## src/rtl/reg8_wbuf.sv

```systemverilog
// Byte write buffer in front of reg8: valid/ready in, one write per clock out, stalls on hold.
// Optional zero-latency pass-through when empty is enabled by defining REG8_WBUF_BYPASS_EN.
module reg8_wbuf #(
    parameter int DEPTH = 4,
    parameter int WIDTH = 8
) (
    input  logic                     i_clk,
    input  logic                     i_rst,
    input  logic                     i_flush,
    input  logic                     i_in_valid,
    input  logic [WIDTH-1:0]         i_in_data,
    output logic                     o_in_ready,
    input  logic                     i_hold,
    output logic                     o_we,
    output logic [WIDTH-1:0]         o_wdata,
    output logic [$clog2(DEPTH):0]   o_count,
    output logic                     o_empty,
    output logic                     o_full
);
    localparam int AW = $clog2(DEPTH);

    logic [WIDTH-1:0] r_mem [DEPTH];
    logic [AW-1:0]    r_wr_ptr;
    logic [AW-1:0]    r_rd_ptr;
    logic [AW:0]      r_count;

    logic w_empty;
    logic w_full;
    logic w_pop;
    logic w_push;
    logic w_byp;

    // Occupancy comes only from the counter; pointers alone cannot tell full from empty.
    assign w_empty = (r_count == '0);
    assign w_full  = (r_count == (AW+1)'(DEPTH));
    assign w_pop   = !w_empty && !i_hold && !i_flush;

`ifdef REG8_WBUF_BYPASS_EN
    assign w_byp = w_empty && !i_hold && !i_flush && i_in_valid;
`else
    assign w_byp = 1'b0;
`endif

    // A bypassed byte goes straight to reg8 and never occupies a slot.
    assign w_push = i_in_valid && !w_full && !i_flush && !w_byp;

    assign o_in_ready = !w_full;
    assign o_empty    = w_empty;
    assign o_full     = w_full;
    assign o_count    = r_count;
    assign o_we       = w_pop || w_byp;
    assign o_wdata    = w_byp ? i_in_data : (w_empty ? '0 : r_mem[r_rd_ptr]);

    always_ff @(posedge i_clk) begin
        if (w_push && !i_rst) begin
            r_mem[r_wr_ptr] <= i_in_data;
        end
    end

    always_ff @(posedge i_clk) begin
        if (i_rst || i_flush) begin
            r_wr_ptr <= '0;
            r_rd_ptr <= '0;
            r_count  <= '0;
        end else begin
            if (w_push) begin
                r_wr_ptr <= r_wr_ptr + 1'b1;
            end
            if (w_pop) begin
                r_rd_ptr <= r_rd_ptr + 1'b1;
            end
            case ({w_push, w_pop})
                2'b10:   r_count <= r_count + 1'b1;
                2'b01:   r_count <= r_count - 1'b1;
                default: r_count <= r_count;
            endcase
        end
    end
endmodule

```

## config.mk

```make
export PLATFORM = ihp-sg13g2
export DESIGN_NAME = reg8_wbuf
export DESIGN_NICKNAME = d
export VERILOG_FILES = /design/src/rtl/reg8_wbuf.sv
export SDC_FILE = /design/constraint.sdc
export NUM_CORES = 1
export LEC_CHECK = 0
export ABC_AREA = 1
export BUFFER_PORTS_ARGS = -buffer_cell sg13g2_buf_2
export CORE_ASPECT_RATIO = 0.7
export CORE_MARGIN = 24
export CORE_UTILIZATION = 57
export CTS_CLUSTER_SIZE = 5
export DETAILED_ROUTE_END_ITERATION = 8
export PLACE_DENSITY = 0.81
export SYNTH_ARGS = -nofsm -noshare
export SYNTH_HDL_FRONTEND = slang
export SYNTH_SLANG_ARGS = --single-unit
```

## constraint.sdc

```tcl
create_clock -name i_clk -period 1.4 [get_ports i_clk]
set_input_delay 0.28 -clock i_clk [delete_from_list [all_inputs] [get_ports i_clk]]
set_output_delay 0.28 -clock i_clk [all_outputs]
set_load 0.05 [all_outputs]
```

## ihp-sg13g2_excerpts/config.mk

```make
# Excerpt of ihp-sg13g2/config.mk
# A value set with ?= is a default, which the design's own settings replace.
export DONT_USE_CELLS += \
sg13g2_lgcp_1 \
sg13g2_sighold \
sg13g2_slgcp_1 \
sg13g2_dfrbp_2
export IO_PLACER_V ?= Metal2
export IO_PLACER_H ?= Metal3
export CORE_MARGIN ?= 17.5
export PLACE_DENSITY ?= 0.65
export MIN_ROUTING_LAYER    ?= Metal2
export MAX_ROUTING_LAYER    ?= Metal5
```

## ihp-sg13g2_excerpts/tech.lef

```lef
# Excerpt of ihp-sg13g2/lef/sg13g2_tech.lef
LAYER Metal1
  TYPE ROUTING ;
  DIRECTION HORIZONTAL ;
  PITCH 0.42 ;
  WIDTH 0.16 ;
END Metal1
LAYER Metal2
  TYPE ROUTING ;
  DIRECTION VERTICAL ;
  PITCH 0.48 ;
  WIDTH 0.20 ;
END Metal2
LAYER Metal3
  TYPE ROUTING ;
  DIRECTION HORIZONTAL ;
  PITCH 0.42 ;
  WIDTH 0.20 ;
END Metal3
LAYER Metal4
  TYPE ROUTING ;
  DIRECTION VERTICAL ;
  PITCH 0.48 ;
  WIDTH 0.20 ;
END Metal4
LAYER Metal5
  TYPE ROUTING ;
  DIRECTION HORIZONTAL ;
  PITCH 0.42 ;
  WIDTH 0.20 ;
END Metal5
# Excerpt of ihp-sg13g2/lef/sg13g2_stdcell.lef
SITE CoreSite
  CLASS CORE ;
  SIZE 0.48 BY 3.78 ;
END CoreSite
```

## ihp-sg13g2_excerpts/setRC.tcl

```tcl
# Excerpt of ihp-sg13g2/setRC.tcl
# kohm/um and pF/um, for estimates until the routed wires are extracted.
set_layer_rc -layer Metal2 -resistance 2.53519E-03 -capacitance 1.69121E-04
set_layer_rc -layer Metal3 -resistance 1.54329E-03 -capacitance 1.82832E-04
set_layer_rc -layer Metal4 -resistance 6.31424E-04 -capacitance 1.66454E-04
set_layer_rc -layer Metal5 -resistance 6.84051E-04 -capacitance 8.57431E-05
set_wire_rc -signal -resistance 2.07259E-03 -capacitance 1.73072E-04
set_wire_rc -clock -resistance 2.48603E-03 -capacitance 1.44812E-04
```

## ihp-sg13g2_excerpts/cells.lib

```liberty
/* Parts of the Liberty data used for synthesis and timing (excerpt, values as in the source).
   Cells: for some kinds of gate, the type with the most total area after synthesis of run 1. It
   also covers part of the worst setup path after layout of run 1. Delay tables are given for some
   arcs of that path, cut to the rows and columns near its slews and loads. Where several tables fit
   an arc's edges, the slowest sets its delay; tables that set no delay on this path are left out.
   Further tables are examples, with their first few index points only. Other cells, attributes and
   tables are omitted. */
/* ihp-sg13g2/lib/sg13g2_stdcell_typ_1p20V_25C.lib */
library (sg13g2_stdcell_typ_1p20V_25C) {
  delay_model : table_lookup;
  capacitive_load_unit (1,pf);
  leakage_power_unit : "1pW";
  time_unit : "1ns";
  voltage_unit : "1V";
  input_threshold_pct_fall : 50;
  input_threshold_pct_rise : 50;
  nom_temperature : 25;
  nom_voltage : 1.2;
  output_threshold_pct_fall : 50;
  output_threshold_pct_rise : 50;
  slew_lower_threshold_pct_fall : 20;
  slew_lower_threshold_pct_rise : 20;
  slew_upper_threshold_pct_fall : 80;
  slew_upper_threshold_pct_rise : 80;
  operating_conditions (sg13g2_stdcell_typ_1p20V_25C) {
    process : 1;
    temperature : 25;
    voltage : 1.2;
  }
  lu_table_template (TIMING_DELAY_7x7ds1) {
    variable_1 : input_net_transition;
    variable_2 : total_output_net_capacitance;
  }
  power_lut_template (passive_POWER_7x1ds1) {
    variable_1 : input_transition_time;
  }
  cell (sg13g2_a21oi_1) {
    area : 9.072;
    cell_leakage_power : 114.477;
    pin (Y) {
      direction : "output";
      function : "!((A1*A2)+B1)";
      timing () {
        related_pin : "A1";
        timing_sense : negative_unate;
        timing_type : combinational;
        cell_rise (TIMING_DELAY_7x7ds1) {
          index_1 ("0.0186, 0.0966");
          index_2 ("0.001, 0.0234");
          values ( \
            "0.0469102, 0.178703", \
            "0.0726478, 0.211162" \
          );
        }
      }
    }
    pin (A1) {
      direction : "input";
      capacitance : 0.00301392;
    }
    pin (A2) {
      direction : "input";
      capacitance : 0.00304949;
    }
    pin (B1) {
      direction : "input";
      capacitance : 0.00287829;
    }
  }
  cell (sg13g2_buf_4) {
    area : 14.5152;
    pin (X) {
      direction : "output";
      function : "A";
      timing () {
        related_pin : "A";
        timing_sense : positive_unate;
        timing_type : combinational;
        cell_fall (TIMING_DELAY_7x7ds1) {
          index_1 ("0.0186, 0.0966");
          index_2 ("0.001, 0.0936");
          values ( \
            "0.0624446, 0.126646", \
            "0.0998451, 0.165055" \
          );
        }
      }
    }
    pin (A) {
      direction : "input";
      capacitance : 0.00370215;
    }
  }
  cell (sg13g2_dfrbpq_1) {
    area : 48.9888;
    cell_leakage_power : 510.516;
    pin (Q) {
      direction : "output";
      function : "IQ";
      timing () {
        related_pin : "CLK";
        timing_sense : non_unate;
        timing_type : rising_edge;
        cell_rise (TIMING_DELAY_7x7ds1) {
          index_1 ("0.0186, 0.0966, 0.174");
          index_2 ("0.001, 0.0234");
          values ( \
            "0.156312, 0.221556", \
            "0.193883, 0.259702", \
            "0.219552, 0.28525" \
          );
        }
      }
    }
    pin (CLK) {
      direction : "input";
      capacitance : 0.00276968;
      internal_power () {
        rise_power (passive_POWER_7x1ds1) {
          index_1 ("0.0186, 0.0966, 0.174");
          values ( \
            "0.0110468, 0.0106605, 0.0106869" \
          );
        }
      }
    }
    pin (D) {
      direction : "input";
      capacitance : 0.00141962;
    }
    pin (RESET_B) {
      direction : "input";
      capacitance : 0.00508666;
    }
    ff (IQ,IQN) {
      clear : "RESET_B'";
      clocked_on : "CLK";
      next_state : "D";
    }
  }
  cell (sg13g2_inv_1) {
    area : 5.4432;
    cell_leakage_power : 63.0032;
    pin (Y) {
      direction : "output";
      function : "!(A)";
    }
    pin (A) {
      direction : "input";
      capacitance : 0.00286745;
    }
  }
  cell (sg13g2_inv_2) {
    area : 7.2576;
    pin (Y) {
      direction : "output";
      function : "!(A)";
      timing () {
        related_pin : "A";
        timing_sense : negative_unate;
        timing_type : combinational;
        cell_fall (TIMING_DELAY_7x7ds1) {
          index_1 ("0.0186, 0.0966");
          index_2 ("0.001, 0.0468");
          values ( \
            "0.0173028, 0.0716669", \
            "0.0342181, 0.117249" \
          );
        }
      }
    }
    pin (A) {
      direction : "input";
      capacitance : 0.00567488;
    }
  }
  cell (sg13g2_nand2_1) {
    area : 7.2576;
    cell_leakage_power : 81.2456;
    pin (Y) {
      direction : "output";
      function : "!(A*B)";
    }
    pin (A) {
      direction : "input";
      capacitance : 0.00288593;
    }
    pin (B) {
      direction : "input";
      capacitance : 0.00297812;
    }
  }
  cell (sg13g2_o21ai_1) {
    area : 9.072;
    cell_leakage_power : 126.64;
    pin (Y) {
      direction : "output";
      function : "!((A1+A2)*B1)";
      timing () {
        related_pin : "B1";
        timing_sense : negative_unate;
        timing_type : combinational;
        when : "(!A1 * A2)";
        cell_fall (TIMING_DELAY_7x7ds1) {
          index_1 ("0.0186, 0.0966, 0.174");
          index_2 ("0.001, 0.0234");
          values ( \
            "0.0305325, 0.125421", \
            "0.0513187, 0.164905", \
            "0.0623565, 0.198658" \
          );
        }
      }
    }
    pin (A1) {
      direction : "input";
      capacitance : 0.00337155;
    }
    pin (A2) {
      direction : "input";
      capacitance : 0.0033406;
    }
    pin (B1) {
      direction : "input";
      capacitance : 0.00320963;
    }
  }
}
```

# After elaboration in Yosys (flattened, before gate mapping)
# Memories as Yosys holds them, arrays and structs flattened. A register that Yosys moved wholly into a read port is not among the register bits.
# Index checks and enable logic that the tools add are counted.
[word_totals] regBits=7 ram_bits=32 input_bits=13 output_inout_bits=15 wordCells=30 n_memories=1
[mem_list] name="r_mem" words=4 word_bits=8 rd=1 rd_ports_with_merged_regs=1 write_ports=1 line_no="22" text="logic [WIDTH-1:0] r_mem [DEPTH];"
[op_classes] n_addsub=4 eq_ne=3 n_mux=6 n_reduce_logical=13
[ops] operator="8-bit two-way mux" n=1
[ops] operator="3-bit case mux with 2 select lines" n=1
[ops] operator="1-bit logical AND" n=5
[ops] operator="1-bit zero test" n=5
[ops] operator="2-bit by 1-bit adder with 2-bit output, second input constant" n=2
[ops] operator="2-bit two-way mux" n=2
[ops] operator="3-bit by 1-bit adder with 3-bit output, second input constant" n=1
[ops] operator="3-bit equality test, second input constant" n=1
[ops] operator="3-bit zero test" n=1
[ops] operator="3-bit by 1-bit subtractor with 3-bit output, second input constant" n=1
[ops] operator="2-bit by 1-bit equality test with 1-bit output, second input constant" n=1
[ops] operator="2-bit equality test, second input constant" n=1
[ops] operator="1-bit two-way mux" n=2
[ops] operator="2-bit nonzero test" n=1
[ops] operator="1-bit logical OR" n=1

# Logic depth before layout (Yosys ltp)
# Gate-level depths: netlist of run 1.
[depth] depth_word=7 mapped_depth=9 depth_no_buf=9

# Least setup slack after synthesis of run 1
# OpenSTA, ideal clock, no wires.
[synth_path] path_kind="register to register" start="register r_count[0] (netlist: o_count[0])" end="register r_count[2] (netlist: o_count[2])" setup_ps=119 t_arrival_ps=1435 t_required_ps=1281 setup_slack_ps=-154 stages_incl_launch_ff=9 n_path_buf=0 synth_period_minus_slack_ps=1554 path_cell_list="dfrbpq_1 > nor3_2 > nor2b_2 > nand2_2 > nand2_2 > nand2_2 > nand2_2 > nand2_2 > nor2b_2"
[synth_via] elab_chain_cells=6 word_cells_on_any_way=14 cone_classes="add/sub: 2; eq/ne: 3; mux: 1; reduce/logical: 8"
[synth_rtl] element="start: declaration" line_no="25" text="logic [AW:0] r_count;"
[synth_rtl] element="start signal: assignment" line_no="73" text="2'b10: r_count <= r_count + 1'b1;"
[synth_rtl] element="start signal: assignment" line_no="74" text="2'b01: r_count <= r_count - 1'b1;"
[synth_rtl] element="start signal: assignment" line_no="75" text="default: r_count <= r_count;"
[synth_rtl] element="3-bit zero test (*)" line_no="34" text="assign w_empty = (r_count == '0);"
[synth_rtl] element="named net o_empty" line_no="17" text="output logic o_empty,"
[synth_rtl] element="1-bit zero test (*)" line_no="36" text="assign w_pop = !w_empty && !i_hold && !i_flush;"
[synth_rtl] element="1-bit logical AND (*) (2 in a row)" line_no="36"
[synth_rtl] element="named net o_we" line_no="14" text="output logic o_we,"
[synth_rtl] element="2-bit by 1-bit equality test with 1-bit output / 2-bit equality test (equally long branches)" line_no="72" text="case ({w_push, w_pop})"
[synth_rtl] element="3-bit case mux with 2 select lines / 2-bit nonzero test (equally long branches)"
# Mark *: on every way through the listed nets, which the timed path passes. The rest lies on a longest branch.
# A chain may end at the register's enable or synchronous reset.

# Use of the excerpt's cells after synthesis of run 1
[synth_cell_usage] cell_type="dfrbpq_1" n=41 total_area_um2=2008.5
[synth_cell_usage] cell_type="o21ai_1" n=42 total_area_um2=381.0
[synth_cell_usage] cell_type="nand2_1" n=39 total_area_um2=283.0
[synth_cell_usage] cell_type="a21oi_1" n=21 total_area_um2=190.5
[synth_cell_usage] cell_type="inv_1" n=27 total_area_um2=147.0
[synth_cell_usage] cell_type="buf_4" n=4 total_area_um2=58.1
[synth_cell_usage] cell_type="other types (14)" n=64 total_area_um2=644.1
[synth_cell_usage] cell_type="total" n=238 total_area_um2=3712.3

# Cell delays on the worst setup path of the routed design of run 1
# Loads are pin plus wire capacitance. Wire resistance can move a delay away from a plain table lookup.
[layout_path_start] path_kind="register to output" launch_clock_arrival_ns=0.2226
[layout_path_arcs] cell_type="dfrbpq_1" arc="CLK -> Q" edge_in_out="rise -> rise" wire_delay_in_ns=0.0000 input_transition_ns=0.0420 load_cap_pF=0.0101 arc_delay_ns=0.1942 t_out_ns=0.4167
[layout_path_arcs] cell_type="inv_2" arc="A -> Y" edge_in_out="rise -> fall" wire_delay_in_ns=0.0001 input_transition_ns=0.0504 load_cap_pF=0.0290 arc_delay_ns=0.0644 t_out_ns=0.4812
[layout_path_arcs] cell_type="buf_4" arc="A -> X" edge_in_out="fall -> fall" wire_delay_in_ns=0.0002 input_transition_ns=0.0557 load_cap_pF=0.0353 arc_delay_ns=0.1038 t_out_ns=0.5852
[layout_path_arcs] cell_type="a21oi_1" arc="A1 -> Y" edge_in_out="fall -> rise" wire_delay_in_ns=0.0009 input_transition_ns=0.0412 load_cap_pF=0.0040 arc_delay_ns=0.0724 t_out_ns=0.6585
[layout_path_arcs] cell_type="o21ai_1" arc="B1 -> Y" edge_in_out="rise -> fall" wire_delay_in_ns=0.0000 input_transition_ns=0.0668 load_cap_pF=0.0055 arc_delay_ns=0.0645 t_out_ns=0.7230
[layout_path_arcs] cell_type="a21oi_1" arc="A1 -> Y" edge_in_out="fall -> rise" wire_delay_in_ns=0.0000 input_transition_ns=0.0531 load_cap_pF=0.0080 arc_delay_ns=0.1006 t_out_ns=0.8237
[layout_path_arcs] cell_type="buf_4" arc="A -> X" edge_in_out="rise -> rise" wire_delay_in_ns=0.0001 input_transition_ns=0.0981 load_cap_pF=0.0533 arc_delay_ns=0.1559 t_out_ns=0.9797
[layout_capture] t_arrival_ns=0.9807 t_required_ns=1.1200 setup_slack_ns=0.1393

==> metrics.csv, run 1 <==
metric;value;unit
placed cell count;311;
number of cells traversed by the worst register-to-register path;7;
total area of multi-input combinational cells;0.00141;mm²
Congestion Overflow GR;0;
worst-margin pin slew;191;ps
period utilization;90.0;%
Antenna diodes;0;
RR Endpoint;r_mem[0][7]$_DFFE_PP_;
detailed-placement wirelength estimate;4890;µm
DR pass1 iterations;4;
total power draw;2.42;mW
number of nets with antenna violations after detailed routing;0;
number of global-route vias before repair;1743;
die area;0.0167;mm²
maximum number of pins on one net before global-route repair;9;
RePlAce Congestion;0.462;
die outline width;144;µm
hold_buf cts;0;
maximum ir drop on the vdd rail;0.00352;V
WL/cell;19.3;µm
number of core rows;17;
crit path max fanout;8;
top cell types by occurrence after synthesis;42 x sg13g2_o21ai_1, 41 x sg13g2_dfrbpq_1, 39 x sg13g2_nand2_1;
shortest clock period the worst path allows after layout;1260;ps
total via count in the routed design;1706;
TritonCTS clock tree;done;
Crit Path Class;reg -> out;
initial antenna violation count;0;
final routed wirelength across all metal layers;6340;µm
# port buffers;27;
count of non-filler cells in the finished layout;329;
tap cell count;0;
Post-synth top flop;sg13g2_dfrbpq_1;
worst endpoint required time;1120;ps
Core Region;0.00617;mm²
CTS clock-pin slew for the worst setup and hold paths;40;ps
dominant cell type by area after synthesis;sg13g2_dfrbpq_1;
number of synthesized register bits;41;
data arrival at the endpoint of the critical path;980;ps
io pins;28;
CP Capture Type;primary output;
path type of the worst min-delay path;in -> reg;
Yosys warning total;1;
number of max-slew violations in the final report;0;
unrepaired setup endpoints after global routing;false;
latest clock arrival within the worst-skew pair;230;ps
final hold violation count;0;
detailed router's first-iteration violation count;92;
effective utilization at floorplan;60.2;%
number of buffers added by the clock tree synthesis step;9;
GRT Total Usage;5.32;%
synth top area cells;sg13g2_dfrbpq_1 54%, sg13g2_o21ai_1 10%, sg13g2_nand2_1 7.6%, sg13g2_a21oi_1 5.1%, sg13g2_inv_1 4.0%;
portion of the post-synthesis area used by sequential elements;54.1;%
largest clock skew in the final design;6.01;ps
element type at the critical path start;register;
area post-placement;0.00423;mm²
fmax;0.793;GHz
total power density per cell area;543;mW/mm²
clock root buffer master;sg13g2_buf_4;
share of post-route cells with drive strength above 1;19.1;%
CTS HTree Levels;3;
filler cell count in the final layout;288;
most frequently used cell type in the post-synthesis netlist;sg13g2_o21ai_1;
clk sinks;41;
share of the synthesized area in the top cell type;54.1;%
wire length of the first global-routing pass;10200;µm
max-fanout violation count;0;
count of max-cap constraint violations;0;
number of standard cells after synthesis;238;
fin area;0.00446;mm²
Register Area;0.00201;mm²
slack of the worst reg-to-reg path;290;ps
instance count along the most critical hold path;4;
endpoints failing setup;0;
end point of the critical path;o_wdata[0];
die height;116;µm
maximum buffer depth of the clock tree;2;
area overhead of the layout relative to synthesis;20.1;%
detailed-route DRC error count;0;
Vias per Instance;5.19;
result of the run;complete, no violations;
critical register-to-register path startpoint;o_count[0]$_SDFFE_PP0P_;
count of different cell masters after synthesis;20;
area of the mapped netlist;0.00371;mm²
average footprint of a synthesized cell;15.6;µm²
leakage power of the design;130;nW
relative max-transition margin;92.4;%
Net count, final;337;
[cell usage in the layout, fill, tap and decap left out]
cell type | synthesis | routed
sg13g2_a21oi_1 | 21 | 21
sg13g2_buf_1 | 3 | 11
sg13g2_buf_2 | 1 | 29
sg13g2_buf_4 | 4 | 14
sg13g2_dfrbpq_1 | 41 | 38
sg13g2_dfrbpq_2 | 0 | 3
sg13g2_inv_1 | 27 | 33
sg13g2_inv_2 | 0 | 1
sg13g2_mux2_2 | 1 | 1
sg13g2_nand2_1 | 39 | 39
sg13g2_nand2_2 | 9 | 9
sg13g2_nand2b_1 | 16 | 16
sg13g2_nand3_1 | 14 | 14
sg13g2_nor2_1 | 6 | 6
sg13g2_nor2_2 | 2 | 2
sg13g2_nor2b_1 | 1 | 1
sg13g2_nor2b_2 | 2 | 2
sg13g2_nor3_1 | 4 | 4
sg13g2_nor3_2 | 2 | 2
sg13g2_o21ai_1 | 42 | 42
sg13g2_tiehi | 1 | 41
[per-stage QoR]
| stage | util (%) | hold WS (ps) | TNS (ps) | worst slack [ps] |
|---|---|---|---|---|
| 2_1_floorplan | - | 264 | -74.7 | -53.1 |
| 3_3_place_gp | 68.6 | 274 | 0 | 211 |
| 3_5_place_dp | 68.6 | 280 | 0 | 141 |
| 4_1_cts | 71.4 | 250 | 0 | 3.89 |
| 5_1_grt | 72.3 | 255 | 0 | 18.5 |
| 6_report | 72.3 | 263 | 0 | 139 |
[worst max-delay path, cell delays in order, from the launching register on]
cell	delay, ps
sg13g2_dfrbpq_1	190
sg13g2_inv_2	60
sg13g2_buf_4	100
sg13g2_a21oi_1	70
sg13g2_o21ai_1	60
sg13g2_a21oi_1	100
sg13g2_buf_4	160
[metal layers]
layer	track usage, %	wire (µm)	part of all wire, %
Metal5	0	0	0
Metal4	0.241	174	2.7
Metal3	9.05	2970	47
Metal2	12.4	3190	50
[registers in the layout, summed over array words and instances (netlist names), named ones only]
signal    count
r_mem        32
o_count       3
r_rd_ptr      2
r_wr_ptr      2
[layout make-up]
type / count / area share, %
Clock inverter: 7 / 0.855
Sequential cell: 41 / 45.2
Multi-Input combinational cell: 159 / 31.7
Inverter: 27 / 3.34
Clock buffer: 9 / 2.93
Timing Repair Buffer: 45 / 9.32
Tie cell: 41 / 6.67
[logic make-up (layout without fill, tap and decap cells)]
kind of cell	Yosys count	after routing	synth area share, %
AOI/OAI and AO/OA	63	63	15.4
buffers and inverters	37	88	7.62
DFF	41	41	54.1
muxes	1	1	0.538
other	1	41	0.196
and+or+nand+nor	95	95	22.1
[power breakdown]
group | switching (mW) | internal (mW) | total (mW)
combinational | 0.104 | 0.0775 | 0.181
clock | 0.271 | 0.251 | 0.522
sequential | 0.0267 | 1.69 | 1.72
total | 0.401 | 2.02 | 2.42
[worst min path at each step]
stage / from / endpoint / slack (ps)
CTS: i_rst / o_count[0]$_SDFFE_PP0P_ / 250
finish: i_rst / o_count[0]$_SDFFE_PP0P_ / 260
detailed placement: r_wr_ptr[0]$_SDFFE_PP0P_ / r_wr_ptr[0]$_SDFFE_PP0P_ / 280
global route: i_rst / o_count[0]$_SDFFE_PP0P_ / 250
global placement: r_mem[0][1]$_DFFE_PP_ / r_mem[0][1]$_DFFE_PP_ / 270
floorplan: r_wr_ptr[0]$_SDFFE_PP0P_ / r_wr_ptr[0]$_SDFFE_PP0P_ / 260
[what timing repair did]
| item | in CTS | in global routing |
|---|---|---|
| setup buffers | 0 | 2 |
| gates resized for setup | 0 | 12 |
| endpoints found under the setup margin | 0 | 8 |
(Power assumes the default switching activity.)
==> inputs of run 2 (changes only) <==
CORE_UTILIZATION = 59   (was 57)
CTS_BUF_LIST = sg13g2_buf_8   (was not set)
PLACE_DENSITY = 0.83   (was 0.81)
==> run 2 against run 1 <==
Against the previous run: clock power increased by 52%; hold slack improved by 22 ps; design area increased by 1.3%; combinational power about the same; flip-flop and latch count unchanged; first-iteration DRC count increased by 24%; clock skew decreased by 3.3 ps; critical path depth decreased by 2; total power increased by 11%; global-route usage increased by 0.62 points; non-clock buffer count unchanged; sequential share of layout area decreased by 0.58 points; largest power group unchanged.
==> metrics.csv, run 2 (synthesized netlist as in run 1, its figures left out) <==
metric;value;unit;change
result of the run;complete, no violations;;unchanged
Post-CTS Setup Repair Bufs;0;;unchanged
Crit-path slowest cell;sg13g2_nor3_2;;was sg13g2_dfrbpq_1
maximum number of pins on one net before global-route repair;9;;unchanged
worst-margin pin slew;244;ps;was 191 ps
Net count, final;337;;unchanged
most used cell along the critical path;sg13g2_buf_2;;
critical path buffer and inverter count;2;;was 3
wire length of the first global-routing pass;10500;µm;was 10200 µm
CTS clock-pin slew for the worst setup and hold paths;30;ps;was 40 ps
clock root buffer master;sg13g2_buf_8;;was sg13g2_buf_4
RR Endpoint;r_mem[2][7]$_DFFE_PP_;;was r_mem[0][7]$_DFFE_PP_
total via count in the routed design;1708;;was 1706
data arrival at the endpoint of the critical path;1010;ps;was 980 ps
share of the core filled with cells;79.0;%;was 72.3%
stages on the worst setup path;4;;was 6
critical register-to-register path startpoint;o_count[0]$_SDFFE_PP0P_;;unchanged
crit path max fanout;6;;was 8
number of nets with antenna violations after detailed routing;0;;unchanged
Antenna diodes;0;;unchanged
tap cell count;0;;unchanged
detailed-route DRC error count;0;;unchanged
CTS HTree Levels;3;;unchanged
number of global-route vias before repair;1791;;was 1743
slack of the worst reg-to-reg path;220;ps;was 290 ps
Core Region;0.00572;mm²;was 0.00617 mm²
die outline width;143;µm;was 144 µm
period utilization;92.2;%;was 90.0%
endpoints failing setup;0;;unchanged
number of core rows;16;;was 17
number of buffers added by the clock tree synthesis step;9;;unchanged
leakage power of the design;99.7;nW;was 130 nW
initial antenna violation count;0;;unchanged
detailed router's first-iteration violation count;114;;was 92
combinational share of power;6.8;%;was 7.5%
DR pass1 iterations;4;;unchanged
fmax;0.775;GHz;was 0.793 GHz
io pins;28;;unchanged
largest incremental delay on the critical path;230;ps;was 190 ps
die height;114;µm;was 116 µm
most common cell after layout, fill and taps aside;sg13g2_o21ai_1;;unchanged
max FFs per register;32;;unchanged
DR WL Metal3;2920;µm;was 2970 µm
maximum ir drop on the vdd rail;0.00618;V;was 0.00352 V
GRT Total Usage;5.94;%;was 5.32%
number of max-slew violations in the final report;0;;unchanged
most frequent cells in the layout;42 x sg13g2_o21ai_1, 41 x sg13g2_tiehi, 39 x sg13g2_nand2_1;;unchanged
RePlAce Congestion;0.451;;was 0.462
area overhead of the layout relative to synthesis;21.7;%;was 20.1%
area post-placement;0.00425;mm²;was 0.00423 mm²
worst setup path startpoint;o_count[2]$_SDFFE_PP0P_;;
cell type group with the largest total delay on the critical path;buffers and inverters;;unchanged
detailed-placement wirelength estimate;4980;µm;was 4890 µm
ordered list of cells on the worst path;nor3_2 -> buf_2 -> a21oi_1 -> buf_2;;was inv_2 -> buf_4 -> a21oi_1 -> o21ai_1 -> a21oi_1 -> buf_4
Clock power frac;29.4;%;was 21.6%
switching portion of total power;16.3;%;was 16.6%
die area;0.0163;mm²;was 0.0167 mm²
TritonCTS clock tree;done;;unchanged
effective utilization at floorplan;64.9;%;was 60.2%
beginning of the worst hold path;r_mem[0][7]$_DFFE_PP_;;was i_rst
fin area;0.00452;mm²;was 0.00446 mm²
Crit Path Class;reg -> out;;unchanged
# port buffers;27;;unchanged
largest clock skew in the final design;2.69;ps;was 6.01 ps
element type at the critical path start;register;;unchanged
Congestion Overflow GR;0;;unchanged
maximum buffer depth of the clock tree;2;;unchanged
Metal4 WL post-DR;109;µm;was 174 µm
count of max-cap constraint violations;0;;unchanged
CP Capture Type;primary output;;unchanged
final routed wirelength across all metal layers;6460;µm;was 6340 µm
unrepaired setup endpoints after global routing;false;;unchanged
cell internal pwr;2.26;mW;was 2.02 mW
Vias per Instance;5.19;;about the same
Sequential Power Share;63.9;%;was 70.9%
max-fanout violation count;0;;unchanged
register name with the most flops;r_mem;;unchanged
switching pwr;0.439;mW;was 0.401 mW
number of cells traversed by the worst register-to-register path;7;;unchanged
latest clock arrival within the worst-skew pair;170;ps;was 230 ps
final hold violation count;0;;unchanged
WL/cell;19.6;µm;was 19.3 µm
relative max-transition margin;90.3;%;was 92.4%
share of post-route cells with drive strength above 1;17.9;%;was 19.1%
worst endpoint required time;1120;ps;about the same
shortest clock period the worst path allows after layout;1290;ps;was 1260 ps
length of routed wiring on Metal2;3430;µm;was 3190 µm
total power density per cell area;597;mW/mm²;was 543 mW/mm²
clk sinks;41;;unchanged
path type of the worst min-delay path;reg -> reg;;was in -> reg
end point of the critical path;o_wdata[4];;was o_wdata[0]
run 2: timing repair:
item,in CTS,in global routing
endpoints found under the setup margin,0,7
hold buffers,0,0
resized for setup,0,5
run 2: cell type report:
class / count / area [µm²]
Inverter: 27 / 147
Multi-Input combinational cell: 159 / 1410
Timing Repair Buffer: 45 / 394
Tie cell: 41 / 298
Fill cell: 251 / 1200
Sequential cell: 41 / 2010
Clock buffer: 9 / 212
Clock inverter: 7 / 38.1
run 2: worst min path at each step:
stage	endpoint	slack (ps)	cells after the start
2_1_floorplan	r_wr_ptr[0]$_SDFFE_PP0P_	260	2
3_3_place_gp	r_mem[1][4]$_DFFE_PP_	280	2
6_report	r_mem[0][7]$_DFFE_PP_	290	2
5_1_grt	r_mem[1][6]$_DFFE_PP_	310	2
4_1_cts	r_mem[1][4]$_DFFE_PP_	290	2
3_5_place_dp	r_mem[1][6]$_DFFE_PP_	280	2
run 2: per-layer routing:
layer,share of wire [%],GRT usage [%],up-vias
Metal4,1.7,0.0581,0
Metal1,-,-,940
Metal5,0,0,-
Metal2,53,14.2,744
Metal3,45,10.0,24
run 2: tightest hold or removal path, delay by kind of cell (launching register included):
family	cells	cell delay [ps]
AND/OR/NAND/NOR	1	40
AO/OA/AOI/OAI	1	40
flip-flops	1	170
run 2: power by group through the flow:
| stage | registers, mW | clock network [mW] | logic (mW) |
|---|---|---|---|
| finish | 1.72 | 0.792 | 0.183 |
| global route | 1.73 | 0.850 | 0.204 |
| CTS | 1.72 | 0.809 | 0.179 |
| detailed placement | 1.74 | 0 | 0.176 |
| global placement | 1.73 | 0 | 0.171 |
| floorplan | 1.73 | 0 | 0.134 |
run 2: through the flow:
| step | hold WS, ps | std cells | power (mW) | TNS [ps] | setup WS, ps |
|---|---|---|---|---|---|
| 2_1_floorplan | 264 | 278 | 1.86 | -74.7 | -53.1 |
| 3_3_place_gp | 275 | 313 | 1.91 | 0 | 204 |
| 3_5_place_dp | 281 | 313 | 1.91 | 0 | 138 |
| 4_1_cts | 288 | 329 | 2.71 | 0 | 60.6 |
| 5_1_grt | 306 | 329 | 2.78 | 0 | 4.96 |
| 6_report | 286 | 329 | 2.70 | 0 | 110 |
==> inputs of run 3 (changes only) <==
CORE_ASPECT_RATIO = 1.5   (was 0.7)
==> run 3 against run 2 <==
Against the previous run: sequential power is essentially flat; routed wire length grew 2.8%; clock skew fell by 0.98 ps; first-iteration DRC count increased by 11%; total power down 0.51%; clock-buffer cell count is the same; non-clock buffer count decreased by 1; sequential share of layout area grew 0.16 points; critical endpoint is now o_wdata[7].
==> metrics.csv, run 3 (synthesized netlist as in run 1, its figures left out) <==
metric;value;unit;change
die outline width;113;µm;was 143 µm
# port buffers;27;;unchanged
Congestion Overflow GR;0;;unchanged
fin area;0.00450;mm²;was 0.00452 mm²
Clock power frac;29.1;%;was 29.4%
path type of the worst min-delay path;reg -> reg;;unchanged
worst endpoint required time;1120;ps;about the same
Core Region;0.00608;mm²;was 0.00572 mm²
switching pwr;0.426;mW;was 0.439 mW
Post-CTS Setup Repair Bufs;0;;unchanged
most common cell after layout, fill and taps aside;sg13g2_o21ai_1;;unchanged
share of post-route cells with drive strength above 1;17.4;%;was 17.9%
combinational share of power;6.7;%;was 6.8%
Crit-path slowest cell;sg13g2_dfrbpq_1;;was sg13g2_nor3_2
area post-placement;0.00424;mm²;was 0.00425 mm²
maximum buffer depth of the clock tree;2;;unchanged
tap cell count;0;;unchanged
number of max-slew violations in the final report;0;;unchanged
fmax;0.773;GHz;was 0.775 GHz
Vias per Instance;5.41;;was 5.19
initial antenna violation count;0;;unchanged
endpoints failing setup;0;;unchanged
die area;0.0164;mm²;was 0.0163 mm²
WL/cell;20.2;µm;was 19.6 µm
largest incremental delay on the critical path;180;ps;was 230 ps
final hold violation count;0;;unchanged
detailed-route DRC error count;0;;unchanged
leakage power of the design;121;nW;was 99.7 nW
Metal3 demand-to-capacity share in global routing;7.71;%;was 10.0%
period utilization;92.4;%;was 92.2%
total power density per cell area;597;mW/mm²;about the same
wire length of the first global-routing pass;10600;µm;was 10500 µm
critical path buffer and inverter count;3;;was 2
GR Util Metal4;0;%;was 0.0581%
CP Capture Type;primary output;;unchanged
final routed wirelength across all metal layers;6630;µm;was 6460 µm
critical register-to-register path startpoint;o_count[0]$_SDFFE_PP0P_;;unchanged
Metal2 track demand over resource in global routing;17.4;%;was 14.2%
Antenna diodes;0;;unchanged
clk sinks;41;;unchanged
count of non-filler cells in the finished layout;328;;was 329
io pins;28;;unchanged
latest clock arrival within the worst-skew pair;170;ps;about the same
detailed-placement wirelength estimate;5330;µm;was 4980 µm
register name with the most flops;r_mem;;unchanged
crit path max fanout;7;;was 6
max-fanout violation count;0;;unchanged
ordered list of cells on the worst path;inv_1 -> buf_1 -> nand2b_1 -> nand3_1 -> a21oi_1 -> buf_2;;was nor3_2 -> buf_2 -> a21oi_1 -> buf_2
effective utilization at floorplan;61.1;%;was 64.9%
worst-margin pin slew;212;ps;was 244 ps
RePlAce Congestion;0.510;;was 0.451
die height;145;µm;was 114 µm
unrepaired setup endpoints after global routing;false;;unchanged
CTS HTree Levels;3;;unchanged
number of global-route vias before repair;1647;;was 1791
number of core rows;25;;was 16
shortest clock period the worst path allows after layout;1290;ps;about the same
count of max-cap constraint violations;0;;unchanged
clock root buffer master;sg13g2_buf_8;;unchanged
largest clock skew in the final design;1.72;ps;was 2.69 ps
Crit Path Class;reg -> out;;unchanged
DR pass1 iterations;4;;unchanged
slack of the worst reg-to-reg path;250;ps;was 220 ps
max FFs per register;32;;unchanged
area overhead of the layout relative to synthesis;21.2;%;was 21.7%
worst setup margin;106;ps;was 110 ps
total area of multi-input combinational cells;0.00141;mm²;unchanged
number of buffers added by the clock tree synthesis step;9;;unchanged
maximum number of pins on one net before global-route repair;9;;unchanged
switching portion of total power;15.9;%;was 16.3%
busiest metal layer after global routing;Metal2;;unchanged
result of the run;complete, no violations;;unchanged
beginning of the worst hold path;r_mem[0][6]$_DFFE_PP_;;was r_mem[0][7]$_DFFE_PP_
Net count, final;336;;was 337
maximum ir drop on the vdd rail;0.00627;V;was 0.00618 V
relative max-transition margin;91.5;%;was 90.3%
Sequential Power Share;64.2;%;was 63.9%
filler cell count in the final layout;298;;was 251
data arrival at the endpoint of the critical path;1010;ps;about the same
most frequent cells in the layout;42 x sg13g2_o21ai_1, 41 x sg13g2_tiehi, 39 x sg13g2_nand2_1;;unchanged
CTS clock-pin slew for the worst setup and hold paths;30;ps;about the same
placed cell count;312;;was 313
number of nets with antenna violations after detailed routing;0;;unchanged
cell internal pwr;2.26;mW;about the same
cell type group with the largest total delay on the critical path;buffers and inverters;;unchanged
setup TNS;0;ps;unchanged
TritonCTS clock tree;done;;unchanged
hold_buf cts;0;;unchanged
total via count in the routed design;1774;;was 1708
element type at the critical path start;register;;unchanged
GRT Total Usage;6.02;%;was 5.94%
pre-CTS setup slack;134;ps;was 138 ps
Register Area;0.00201;mm²;unchanged
detailed router's first-iteration violation count;127;;was 114
[run 3: worst paths after layout]
check | to | cells past startpoint
worst max register to register | r_mem[0][0]$_DFFE_PP_ | 7
worst min register to register | r_mem[0][6]$_DFFE_PP_ | 2
worst min-delay path | r_mem[0][6]$_DFFE_PP_ | 2
worst max-delay path | o_wdata[7] | 6
[run 3: power by group through the flow]
stage / sequential, mW / clock [mW] / combinational (mW)
after floorplan: 1.73 / 0 / 0.134
after global routing: 1.73 / 0.848 / 0.202
after CTS: 1.72 / 0.798 / 0.178
final: 1.72 / 0.782 / 0.180
after detailed placement: 1.74 / 0 / 0.177
after global placement: 1.74 / 0 / 0.170
[run 3: layout make-up]
cell class	count	area share, %
sequential	41	44.8
multi-input combinational	159	31.4
timing repair buffer	44	8.39
tie	41	6.61
clock buffer	9	4.72
inverter	27	3.27
clock inverter	7	0.847
[run 3: timing repair]
action | CTS | global route
endpoints found under the hold margin | 0 | 0
setup endpoints to repair | 0 | 1
resized for setup | 0 | 1
[run 3: stage by stage]
step / hold WS, ps / power, mW / util [%]
4_1_cts: 289 / 2.70 / 73.9
6_report: 287 / 2.68 / 74.0
3_5_place_dp: 280 / 1.91 / 69.8
3_3_place_gp: 276 / 1.91 / 69.8
2_1_floorplan: 264 / 1.86 / -
5_1_grt: 303 / 2.78 / 74.0
[run 3: routing by layer]
metal   vias up  routed length [µm]
Metal4        0                 385
Metal2      769                3770
Metal5        -                   0
Metal1      944                   -
Metal3       61                2480
[run 3: worst reg2reg max path: stages, from the launching register on]
cell and delay, ps:
sg13g2_dfrbpq_2 220, sg13g2_nor2_2 80, sg13g2_nand2_1 70, sg13g2_nand2_2 100, sg13g2_nor2_1 100, sg13g2_nand3_1 160
sg13g2_buf_1 180, sg13g2_o21ai_1 120
